**src/rtl/bit_serializer.sv**
```systemverilog
// ---------------------------------------------------------------------------
// bit_serializer
// Parallel-to-serial converter with valid/ready handshakes on both sides.
// A DATA_WIDTH-bit word is loaded into a shift register and emitted one bit
// per downstream transfer. frame_start / frame_last mark the first and last
// bit of each word so bit-serial consumers can restart per-word state.
// A one-entry holding register lets the next word wait while the current
// word drains, so back-to-back words leave no bubble cycles.
// ---------------------------------------------------------------------------
module bit_serializer #(
    parameter int DATA_WIDTH = 8,
    parameter bit MSB_FIRST  = 1'b1
) (
    input  logic                  clk,
    input  logic                  reset,
    input  logic [DATA_WIDTH-1:0] din,
    input  logic                  din_valid,
    output logic                  din_ready,
    output logic                  dout,
    output logic                  dout_valid,
    input  logic                  dout_ready,
    output logic                  frame_start,
    output logic                  frame_last
);

    // Counter wide enough to index every bit of a word.
    localparam int              CNT_W    = (DATA_WIDTH > 1) ? $clog2(DATA_WIDTH) : 1;
    localparam logic [CNT_W-1:0] CNT_ZERO = {CNT_W{1'b0}};
    localparam logic [CNT_W-1:0] CNT_ONE  = CNT_W'(1);
    localparam logic [CNT_W-1:0] LAST_CNT = CNT_W'(DATA_WIDTH - 1);

    typedef enum logic [0:0] {
        ST_IDLE  = 1'b0,
        ST_SHIFT = 1'b1
    } state_t;

    state_t                  state_r;
    logic [DATA_WIDTH-1:0]   shreg_r;
    logic [DATA_WIDTH-1:0]   hold_r;
    logic                    hold_valid_r;
    logic [CNT_W-1:0]        bit_cnt_r;

    logic                    accept_s;
    logic                    xfer_s;
    logic                    last_s;
    logic                    shifting_s;

    // Move the shift register one position toward the output end.
    function automatic logic [DATA_WIDTH-1:0] shift_toward_out(
        input logic [DATA_WIDTH-1:0] value
    );
        if (MSB_FIRST) begin
            return {value[DATA_WIDTH-2:0], 1'b0};
        end else begin
            return {1'b0, value[DATA_WIDTH-1:1]};
        end
    endfunction

    // Select the bit currently presented at the output end.
    function automatic logic output_bit(input logic [DATA_WIDTH-1:0] value);
        if (MSB_FIRST) begin
            return value[DATA_WIDTH-1];
        end else begin
            return value[0];
        end
    endfunction

    // Handshake and position decode; din_ready depends on a register only.
    always_comb begin
        shifting_s = (state_r == ST_SHIFT);
        din_ready  = ~hold_valid_r;
        accept_s   = din_valid & ~hold_valid_r;
        xfer_s     = shifting_s & dout_ready;
        last_s     = (bit_cnt_r == LAST_CNT);
    end

    // Output decode, driven purely from registered state.
    always_comb begin
        dout_valid  = shifting_s;
        dout        = output_bit(shreg_r);
        frame_start = 1'b0;
        frame_last  = 1'b0;
        if (shifting_s) begin
            frame_start = (bit_cnt_r == CNT_ZERO);
            frame_last  = last_s;
        end else begin
            frame_start = 1'b0;
            frame_last  = 1'b0;
        end
    end

    // Serializer state machine: load, shift, reload from hold or bypass.
    always_ff @(posedge clk or posedge reset) begin
        if (reset) begin
            state_r      <= ST_IDLE;
            shreg_r      <= {DATA_WIDTH{1'b0}};
            hold_r       <= {DATA_WIDTH{1'b0}};
            hold_valid_r <= 1'b0;
            bit_cnt_r    <= CNT_ZERO;
        end else begin
            case (state_r)
                ST_IDLE: begin
                    // The holding register is always empty here: SHIFT only
                    // returns to IDLE once nothing is waiting.
                    if (accept_s) begin
                        shreg_r   <= din;
                        bit_cnt_r <= CNT_ZERO;
                        state_r   <= ST_SHIFT;
                    end else begin
                        state_r   <= ST_IDLE;
                    end
                end

                ST_SHIFT: begin
                    if (xfer_s) begin
                        if (last_s) begin
                            if (hold_valid_r) begin
                                // Waiting word takes over immediately.
                                shreg_r      <= hold_r;
                                hold_valid_r <= 1'b0;
                                bit_cnt_r    <= CNT_ZERO;
                                state_r      <= ST_SHIFT;
                            end else if (accept_s) begin
                                // Word arriving on the last-bit edge skips
                                // the holding register to avoid a bubble.
                                shreg_r      <= din;
                                bit_cnt_r    <= CNT_ZERO;
                                state_r      <= ST_SHIFT;
                            end else begin
                                state_r      <= ST_IDLE;
                            end
                        end else begin
                            shreg_r   <= shift_toward_out(shreg_r);
                            bit_cnt_r <= bit_cnt_r + CNT_ONE;
                            state_r   <= ST_SHIFT;
                        end
                    end else begin
                        // Stalled downstream: everything visible holds.
                        state_r <= ST_SHIFT;
                    end

                    // Any accept not consumed by the bypass path is parked.
                    if (accept_s && !(xfer_s && last_s)) begin
                        hold_r       <= din;
                        hold_valid_r <= 1'b1;
                    end else begin
                        hold_valid_r <= hold_valid_r & ~(xfer_s & last_s);
                    end
                end

                default: begin
                    state_r      <= ST_IDLE;
                    hold_valid_r <= 1'b0;
                    bit_cnt_r    <= CNT_ZERO;
                end
            endcase
        end
    end

endmodule

```
**config.mk**
```make
export PLATFORM = asap7
export DESIGN_NAME = bit_serializer
export DESIGN_NICKNAME = d
export VERILOG_FILES = /design/src/rtl/bit_serializer.sv
export SDC_FILE = /design/constraint.sdc
export NUM_CORES = 1
export LEC_CHECK = 0
export BUFFER_PORTS_ARGS = -buffer_cell BUFx2_ASAP7_75t_R
export CAP_MARGIN = 25
export CORE_MARGIN = 0.5
export CORE_UTILIZATION = 65
export CORNER = TC
export CTS_BUF_LIST = BUFx4_ASAP7_75t_R
export CTS_CLUSTER_SIZE = 8
export DETAILED_ROUTE_END_ITERATION = 10
export PLACE_DENSITY = 0.86
export SKIP_CTS_REPAIR_TIMING = 1
export SLEW_MARGIN = 20
export SYNTH_ARGS = -nofsm -noshare
export SYNTH_HDL_FRONTEND = slang
export SYNTH_SLANG_ARGS = --single-unit
```
**constraint.sdc**
```tcl
# times in ps, capacitances in fF
create_clock -name clk -period 560 [get_ports clk]
set_clock_uncertainty 20 [all_clocks]
set_input_delay 140 -clock clk [delete_from_list [all_inputs] [get_ports clk]]
set_output_delay 140 -clock clk [all_outputs]
set_load 0.5 [all_outputs]
```
==> summary.md, run 1 <==
The run finished with clean final reports. The overall overflow remaining after global route was 0. Once detailed placement completed, the half-perimeter wirelength came to 254 um. For this block, the routed nets add up to 364 um of wire.

The run gives 0 as the number of maximum-capacitance violations. The clock network latency to the later pin of the worst-skew pair was 52 ps; the hold path depth was 2. The via count of the first global-routing pass is 1,431. Relative to the synthesized area, the layout overhead comes to 11.7%.

The highest fanout seen on the critical path was 14. The post-route fraction of the period consumed by the critical path came out at 78.8%. The cell with the largest stage delay on the worst path is DFFASRHQNx1. For this run, design rule violations remaining after detail routing come to 0. Endpoint arrival time on the critical path: 281 ps.

The count of buffers added on input and output ports is 16. X dimension of the die: 6.71 um. Cells fill 78.0% of the core in the end. The number of warnings printed during yosys synthesis was 1; the sequential area share after synthesis was 37.6%. Counting along the longest clock path gives a buffer depth of 2.

The post-CTS clock slew at the launch and capture registers of the worst setup and hold paths works out to 22 ps. Number of synthesized register bits: 21. The total count of hold-check failures in the final report is 0, and the number of pins exceeding their max-slew limit in the final report is 0.

Setup repair after global routing left no endpoint under its margin. The total power density per cell area came out at 2650 mW/mm^2. The tools report the global placer's final weighted congestion as 0.490. The critical path goes through INVx1 > AND4x1 > BUFx2.

The final net count was 204; the total design power was 0.0627 mW. The share of the synthesized area in the top cell type came out at 37.6%. Summing all placed instances gives a cell area of 23.2 um^2. Averaged over all synthesized cells, the footprint is 0.131 um^2.

The origin of the worst min-delay path was hold_r[0]. For the final antenna-violating net count, the log shows 0. Maximum number of pins on one net before global-route repair: 22.

The worst setup path is captured at an output pin. The worst setup margin is 119 ps, and the filler cell count in the final layout is 167. The CTS H-tree depth is 1. The critical path is of the flop to output pin type. The buffer cell driving the clock tree root is BUFx4. The logs give 1,511 for the via total after detailed routing and 176 ps for the slack of the worst reg-to-reg path.

The stage delay of the slowest cell on the critical path is 100 ps. Summed over all failing endpoints, the final setup total negative slack is 0 ps. Most common cell after layout, fill and taps aside: NAND2x1. The type of origin of the critical path is a flop.

The cell count after synthesis came out at 162. Total clock buffers created by CTS: 3. The final standard cell count with taps included and fillers excluded was 231; the die extent in y was 6.71 um. The floorplan step defined a die boundary enclosing 45.0 um^2. Diode insertion count for antenna repair: 0. The endpoint of the worst-slack reg-to-reg timing path was hold_r[3]. The core region is 30.3 um^2. Before antenna repair, the detailed router went through 2 iterations.

The worst hold path terminates at hold_r[0]. At the pin with the least slew margin, the transition time is 179 ps. The path depth of the worst reg2reg path came out at 4. The worst hold slack after final layout is 51.4 ps, and the proportion of layout cells with a drive suffix above 1 is 27.7%.

The top cell types in the final layout, fill and taps aside, are NAND2x1 (28), DFFASRHQNx1 (21), TIEHIx1 (21), BUFx2 (16). The logs give 400 ps for the worst endpoint required time and 21 for the clock sink count. For the placement-stage worst setup slack, the log shows 179 ps.

TritonCTS built the clock tree. For this configuration, the core starts out at a cell density of 69.8%. Setup violations remaining at the end of the flow were counted as 0.

For the combined area of all synthesized cells, the log shows 21.2 um^2. The wire length of the first global-routing pass came out at 611 um. Across the VDD grid, the largest voltage drop is 2.24 mV.

In this run the static leakage power is 19.5 nW. The tools report the number of violations reported at the end of detailed-routing iteration 0 as 33. The number of different library cells in the post-synthesis netlist came out at 24.

The relative max-transition margin was 44.0%. By area the synthesized netlist is led by DFFASRHQNx1 (38%), NAND2x1 (12%), OA211x2 (7.2%). Summing all non-filler instances in the final layout gives an area of 23.6 um^2. The post-layout minimum cycle time is 441 ps. Of all cell types, the one taking the most synthesized area is DFFASRHQNx1. In this run the worst hold path is classified as flop to flop. Row count: 20. The combined global-route utilization of all metal layers came out at 11.1%. The worst register-to-register path begins at dout_valid.

17 I/O pins were placed. After detailed routing, the average wire length per cell comes to 1.58 um. After detailed routing, the number of vias per cell comes to 6.54. The highest clock rate is 2270 MHz. Once placement completed, the tool counted placed cells totaling 227.
==> routing by layer <==
metal / up-vias / GRT usage, % / wire length [um]
M1: 588 / - / -
M2: 810 / 25.3 / 123
M3: 98 / 23.5 / 195
M4: 15 / 1.95 / 35
M5: 0 / 3.80 / 10
M6: 0 / 0 / 0
M7: - / 0 / 0
==> sequential cells by signal, indices dropped and copies added, names as in the netlist <==
| signal | cells |
|---|---|
| hold_valid_r | 1 |
| shreg_r | 8 |
| hold_r | 8 |
| bit_cnt_r | 3 |
| dout_valid | 1 |
==> cell type report <==
class,count,area (um^2),share of cell area [%]
flip-flops and latches,21,7.96,33.7
inverters,11,0.496,2.10
tie cells,21,0.919,3.88
well taps,40,1.17,4.93
clock buffers,4,0.408,1.73
repair buffers,17,1.25,5.30
multi-input cells,117,11.4,48.4
==> where the power goes <==
group | internal, mW | leakage [nW] | total [mW] | switching [mW]
registers | 0.0310 | 3.68 | 0.0310 | 0
clock network | 0.0129 | 0.477 | 0.0261 | 0.0132
logic | 0.00137 | 15.4 | 0.00561 | 0.00422
==> synthesized netlist by cell type <==
cell / count
OAI21x1: 2
NAND2x1: 28
TIEHIx1: 1
AND4x1: 1
BUFx12f: 1
AO32x1: 5
AND2x2: 2
NOR2x1: 15
BUFx6f: 2
OA211x2: 13
OA21x2: 9
DFFASRHQNx1: 21
AOI21x1: 7
OR2x2: 4
NOR3x2: 1
INVx1: 10
OR3x1: 11
AO21x1: 15
AND3x2: 1
NAND2x2: 1
BUFx3: 1
AND3x1: 2
BUFx2: 8
INVx2: 1
==> worst max-delay path, delay by kind of cell (launching register included) <==
kind | cells | cell delay [ps]
buffers and inverters | 2 | 87
flip-flops | 1 | 100
AND/OR/NAND/NOR | 1 | 41
==> cell families (layout without fill, tap and decap cells) <==
group           count (synthesis)  after routing  share of synthesized area (%)
buf+inv                        23             32                           8.13
compound gates                 51             51                           25.4
other cells                     1             21                          0.207
simple gates                   66             66                           28.7
flops                          21             21                           37.6
==> how the worst max path moves through the flow <==
stage	cells past startpoint	endpoint	start	slack (ps)
final	3	frame_start	dout_valid	119
after global routing	3	frame_start	dout_valid	110
after CTS	3	frame_start	dout_valid	120
after detailed placement	3	frame_start	dout_valid	179
after global placement	3	frame_start	dout_valid	181
after floorplan	7	hold_r[7]	dout_ready	227
Power figures use the tool's default switching activity.
==> run 2: changes to the inputs <==
--- a/config.mk
+++ b/config.mk
@@ -8,12 +8,12 @@
 export BUFFER_PORTS_ARGS = -buffer_cell BUFx2_ASAP7_75t_R
 export CAP_MARGIN = 25
 export CORE_MARGIN = 0.5
-export CORE_UTILIZATION = 65
+export CORE_UTILIZATION = 55
 export CORNER = TC
 export CTS_BUF_LIST = BUFx4_ASAP7_75t_R
 export CTS_CLUSTER_SIZE = 8
 export DETAILED_ROUTE_END_ITERATION = 10
-export PLACE_DENSITY = 0.86
+export PLACE_DENSITY = 0.78
 export SKIP_CTS_REPAIR_TIMING = 1
 export SLEW_MARGIN = 20
 export SYNTH_ARGS = -nofsm -noshare
==> constraint.sdc (replaced) <==
# times in ps, capacitances in fF
create_clock -name clk -period 360 [get_ports clk]
set_clock_uncertainty 20 [all_clocks]
set_input_delay 90 -clock clk [delete_from_list [all_inputs] [get_ports clk]]
set_output_delay 90 -clock clk [all_outputs]
set_load 0.5 [all_outputs]
==> run 2 against run 1 <==
- clock power up 48%
- worst hold slack worse by 12 ps
- flip-flop and latch count did not move
- critical path depth unchanged
- largest cell class unchanged
==> summary.md, run 2 (same netlist as run 1, synthesis figures left out) <==
The flow ran to the end, and the final reports show no timing, DRC or antenna violations. Setup TNS: 0 ps (unchanged). The final core area utilization was 65.6% (-12 points). The logs give 2970 MHz for the highest clock rate and 0.0662 mW (+46%) for the internal power of the cells. The placement-stage worst setup slack was 63.6 ps (-115 ps); the switching power as a share of total power was 30.7% (+2.9 points). The peak supply drop was 1.53 mV (-32%).

The top-level port count came out at 17 (unchanged). The remaining design rule violation count came out at 0 (unchanged). The tools report the via count of the first global-routing pass as 1,502 (+5.0%). The type of origin of the critical path was a flop. The post-layout minimum cycle time is 336 ps, and the endpoint arrival time on the critical path is 226 ps (-55 ps). The routed length per instance works out to 1.70 um (+7.7%).

The detailed-route vias per instance was 6.53 (-0.18%); the relative max-transition margin was 41.7% (-2.4 points). Setup repair after global routing left no endpoint under its margin. The clock sink count is 21 (unchanged).

The library cell used most frequently in the layout, excluding fill and tap cells, is NAND2x1. STA classifies the critical path endpoint as an output pin. The logs give 22 (unchanged) for the maximum number of pins on one net before global-route repair and 3 (unchanged) for the total clock buffers created by CTS.

The transition time of the tightest slew-check pin was 187 ps (+7.57 ps); the worst setup margin was 23.6 ps (-95.0 ps). The worst hold path belongs to the class input port to flop. The run gives 10.7% (-0.44 points) as the combined global-route utilization of all metal layers. The total count of hold-check failures in the final report was 0 (unchanged).

The x dimension of the die is 7.20 um (+7.4%), and the buffer levels on the longest clock path is 2 (unchanged). The tools report the overall overflow remaining after global route as 0 (unchanged). The post-layout instance area was 24.0 um^2 (+1.4%); the number of pins exceeding their max-slew limit in the final report was 0 (unchanged). Family with the most delay on the worst path: buffers and inverters.

The tools report the fraction of power consumed by combinational cells as 9.3% (+0.4 points). The tools report the static leakage as 20.1 nW (+2.9%). The worst endpoint required time was 250 ps (-150 ps); the highest fanout seen on the critical path was 13 (-1). TritonCTS built the clock tree. The row count was 22 (+10%); the floorplan core area was 36.6 um^2 (+21%). Global placer's final weighted congestion: 0.496 (+1.2%). The tools report the length of the first detailed-routing pass in iterations as 4 (+2). The number of I/O port buffers came out at 16 (unchanged). The proportion of layout cells with a drive suffix above 1 works out to 28.9% (+1.1 points). The diode insertion count for antenna repair was 0 (unchanged). The number of failing setup endpoints in the final timing report was 0 (unchanged); the area overhead of the layout relative to synthesis was 13.3%. The sum of buffers and inverters on the critical path works out to 2 (unchanged). The sequential power share came out at 50.4% (+0.9 points). The post-place instance area came out at 23.6 um^2 (+1.6%). The tools report the final antenna-violating net count as 0 (unchanged).

In the layout the commonest cells are NAND2x1 (28), DFFASRHQNx1 (21), TIEHIx1 (21), BUFx2 (16). Total die area: 51.9 um^2 (+15%). Number of maximum-capacitance violations: 0 (unchanged).

Traced cell by cell, the critical path runs through INVx1 > AND4x1 > BUFx2. The stage delay of the slowest cell on the critical path is 64 ps (-36 ps), and the number of violations reported at the end of detailed-routing iteration 0 is 30 (-9.1%). The post-route fraction of the period consumed by the critical path works out to 93.4%. The total power density per cell area is 3990 mW/mm^2 (+50%).

The wire length of the first global-routing pass was 678 um (+11%); the final net count was 207 (+1.5%). The critical path in this run is classified as flop to output pin. The post-CTS clock slew at the launch and capture registers of the worst setup and hold paths works out to 25 ps (+2 ps).

For the placed wire-length estimate after detailed placement, the log shows 287 um (+13%). For the via total after detailed routing, the log shows 1,554 (+2.8%). The largest registers in the layout are hold_r: 8 flops, shreg_r: 8 flops, bit_cnt_r: 3 flops.

The final wirelength was 404 um (+11%). The net switching power is 0.0294 mW (+69%), and the clock network latency to the later pin of the worst-skew pair is 53 ps (about the same). The logs give 40.3% (-1.3 points) for the relative contribution of the clock network to total power and 57.9% (-12 points) for the starting utilization of the core area.

Cell with the largest stage delay on the worst path: DFFASRHQNx1. The CTS H-tree depth is 1 (unchanged). The die extent in y came out at 7.20 um (+7.4%). The tools report the buffer cell driving the clock tree root as BUFx4.
==> run 2: worst paths after layout <==
kind | start | to | slack (ps) | depth (start not counted)
min in group asynchronous | reset | bit_cnt_r[0] | 59 | 2
max in group asynchronous | reset | shreg_r[1] | 229 | 2
min reg2reg | hold_r[4] | hold_r[4] | 52 | 2
max | dout_valid | frame_start | 24 | 3
max reg2reg | bit_cnt_r[0] | hold_r[5] | 60 | 6
min | din[4] | hold_r[4] | 40 | 2
==> run 2: per-layer routing <==
metal	global-route usage (%)	vias up	wire length, um
M3	22.9	88	216
M1	-	594	-
M7	0	-	0
M5	2.11	0	6
M4	1.66	11	28
M2	25.2	861	152
M6	0	0	0
==> run 2: layout make-up <==
cell class	instances	area, um^2
Tap cell	44	1.28
Timing Repair Buffer	20	1.52
Fill cell	207	12.6
Multi-Input combinational cell	117	11.4
Sequential cell	21	7.96
Clock inverter	1	0.0583
Tie cell	21	0.919
Inverter	11	0.496
Clock buffer	3	0.306
==> run 2: worst reg2reg max path, stage by stage, from the launching register on <==
cell         delay, ps
DFFASRHQNx1         91
NOR3x2              33
AND3x2              31
OR3x1               31
BUFx3               33
NAND2x1             22
OA21x2              24
==> run 2: power by group through the flow <==
| stage | clock network, mW | logic, mW | registers (mW) |
|---|---|---|---|
| final | 0.0386 | 0.00885 | 0.0482 |
| after floorplan | 0 | 0.00537 | 0.0498 |
| after global routing | 0.0400 | 0.00951 | 0.0482 |
| after CTS | 0.0385 | 0.00868 | 0.0482 |
| after global placement | 0 | 0.00857 | 0.0498 |
| after detailed placement | 0 | 0.00866 | 0.0498 |
==> run 2: through the flow <==
step	std cells	hold slack, ps	power, mW
finish	238	39.9	0.0956
global placement	234	51.7	0.0584
floorplan	182	48.3	0.0552
detailed placement	234	51.8	0.0585
CTS	238	39.5	0.0954
global route	238	38.6	0.0977
==> run 3: changes to the inputs <==
==> constraint.sdc (replaced) <==
# times in ps, capacitances in fF
create_clock -name clk -period 280 [get_ports clk]
set_clock_uncertainty 20 [all_clocks]
set_input_delay 70 -clock clk [delete_from_list [all_inputs] [get_ports clk]]
set_output_delay 70 -clock clk [all_outputs]
set_load 0.5 [all_outputs]
==> run 3 against run 2 <==
- the run now ends with setup timing unresolved
- via count increased by 5.7%
- flip-flop and latch count unchanged
- clock power increased by 39%
- critical path type unchanged
==> summary.md, run 3 (same netlist as run 1, synthesis figures left out) <==
The flow ran to the end, but the final reports show violations. The checks that failed: setup timing. The total design power is 0.128 mW (+33%).

For the final standard cell count with taps included and fillers excluded, the log shows 253 (+6.3%). Transition time of the tightest slew-check pin: 98.9 ps (-87.8 ps). The tools report the buffer levels on the longest clock path as 2 (unchanged). The worst setup path is of the flop to output pin kind. TritonCTS built the clock tree. The run gives 22 (unchanged) as the row count. The placement-stage worst setup slack came out at 15.9 ps (-47.6 ps).

The routed length per instance is 1.62 um (-4.3%), and the worst setup margin is -18.2 ps (-41.8 ps). The die extent in y came out at 7.20 um (unchanged). The logs give 0.492 (-0.83%) for the global placer's final weighted congestion and 17 (unchanged) for the top-level port count.

The highest fanout seen on the critical path is 5 (-8), and the setup TNS is -25.3 ps (-25.3 ps). The number of pins exceeding their max-slew limit in the final report is 0 (unchanged), and the diode insertion count for antenna repair is 0 (unchanged). Total count of hold-check failures in the final report: 0 (unchanged).

Placed wire-length estimate after detailed placement: 288 um (+0.24%). The top cell types in the final layout, fill and taps aside, are NAND2x1 (28), DFFASRHQNx1 (21), TIEHIx1 (21), BUFx3 (18). The wire length of the first global-routing pass is 656 um (-3.2%). The number of failing setup endpoints in the final timing report is 2 (+2). The CTS H-tree depth was 1 (unchanged). Type of origin of the critical path: a flop. The remaining design rule violation count is 0 (unchanged). Dividing the final minimum period by the clock period gives 107%.

The overall overflow remaining after global route came out at 0 (unchanged). The tools report the total clock buffers created by CTS as 3 (unchanged). For the clock sink count, the log shows 21 (unchanged).

The logs give 4 (unchanged) for the length of the first detailed-routing pass in iterations and 14.3 ps (-25.6 ps) for the worst hold slack after final layout. The number of I/O port buffers was 16 (unchanged); the post-CTS clock slew at the launch and capture registers of the worst setup and hold paths was 24 ps (about the same). The relative max-transition margin came out at 69.1% (+27 points).

The final antenna-violating net count was 0 (unchanged). The worst endpoint required time was 190 ps (-60 ps). The endpoint arrival time on the critical path came out at 208 ps (-18 ps). The total die area is 51.9 um^2 (unchanged).

The highest clock rate is 3350 MHz, and the area overhead of the layout relative to synthesis is 20.6%. The via total after detailed routing is 1,642 (+5.7%). Buffer cell driving the clock tree root: BUFx4.

The number of violations reported at the end of detailed-routing iteration 0 was 36 (+20%); the maximum number of pins on one net before global-route repair was 21 (-4.5%). The via count of the first global-routing pass was 1,454 (-3.2%); the total power density per cell area was 5000 mW/mm^2 (+25%). The worst setup path is captured at an output pin.

The proportion of layout cells with a drive suffix above 1 is 34.4% (+5.6 points), and the final wirelength is 411 um (+1.7%). Leaving out fill and tap cells, the most frequent cell in the layout is NAND2x1. The placed cell count is 244 (+4.3%), and the static leakage is 23.7 nW (+18%). The clock network latency to the later pin of the worst-skew pair was 53 ps (about the same); the number of maximum-capacitance violations was 0 (unchanged). The largest registers in the layout are hold_r: 8 flops, shreg_r: 8 flops, bit_cnt_r: 3 flops. X dimension of the die: 7.20 um (unchanged). The tools report the starting utilization of the core area as 57.9% (unchanged). The combined global-route utilization of all metal layers is 10.4% (-0.25 points).

Setup repair after global routing could not meet its margin everywhere. The floorplan core area was 36.6 um^2 (unchanged). The path depth of the worst reg2reg path works out to 6 (unchanged). Detailed-route vias per instance: 6.49 (-0.60%). The post-layout minimum cycle time is 298 ps.

Classification of the worst-slack hold path: input port to async pin. The peak supply drop is 2.00 mV (+31%). The tools report the final net count as 222 (+7.2%).
-- run 3: per-layer routing --
layer  global-route usage, %  wire, um  vias to the layer above
M5                      3.17         9                        0
M7                         0         0                        -
M4                      1.74        30                       11
M1                         -         -                      624
M3                      21.3       218                       92
M6                         0         0                        0
M2                      24.7       153                      915
-- run 3: through the flow --
| stage | utilization, % | area [um^2] |
|---|---|---|
| floorplan | - | 22.0 |
| global placement | 67.3 | 24.6 |
| detailed placement | 67.3 | 24.6 |
| CTS | 68.4 | 25.0 |
| global route | 69.8 | 25.5 |
| finish | 69.8 | 25.5 |
-- run 3: cell type report --
type	count	area (um^2)
flip-flops and latches	21	7.96
repair buffers	35	3.00
inverters	11	0.510
tie cells	21	0.919
multi-input cells	117	11.4
fillers	206	11.0
well taps	44	1.28
clock buffers	4	0.408
-- run 3: report_power, final --
group / internal [mW] / switching, mW
clock network: 0.0258 / 0.0278
logic: 0.00328 / 0.00879
registers: 0.0620 / 0
-- run 3: worst max-delay path, cell delays in order, from the launching register on --
cell,delay (ps)
DFFASRHQNx1,67
INVx2,21
BUFx6f,22
AND4x1,28
BUFx3,17
-- run 3: worst paths after layout --
path,startpoint,end,slack (ps)
max,dout_valid,frame_start,-18
min reg2reg,hold_r[6],hold_r[6],52
max in group asynchronous,reset,shreg_r[5],154
max reg2reg,bit_cnt_r[2],hold_r[6],11
min in group clk,din[7],hold_r[7],21
min,reset,dout_valid,14
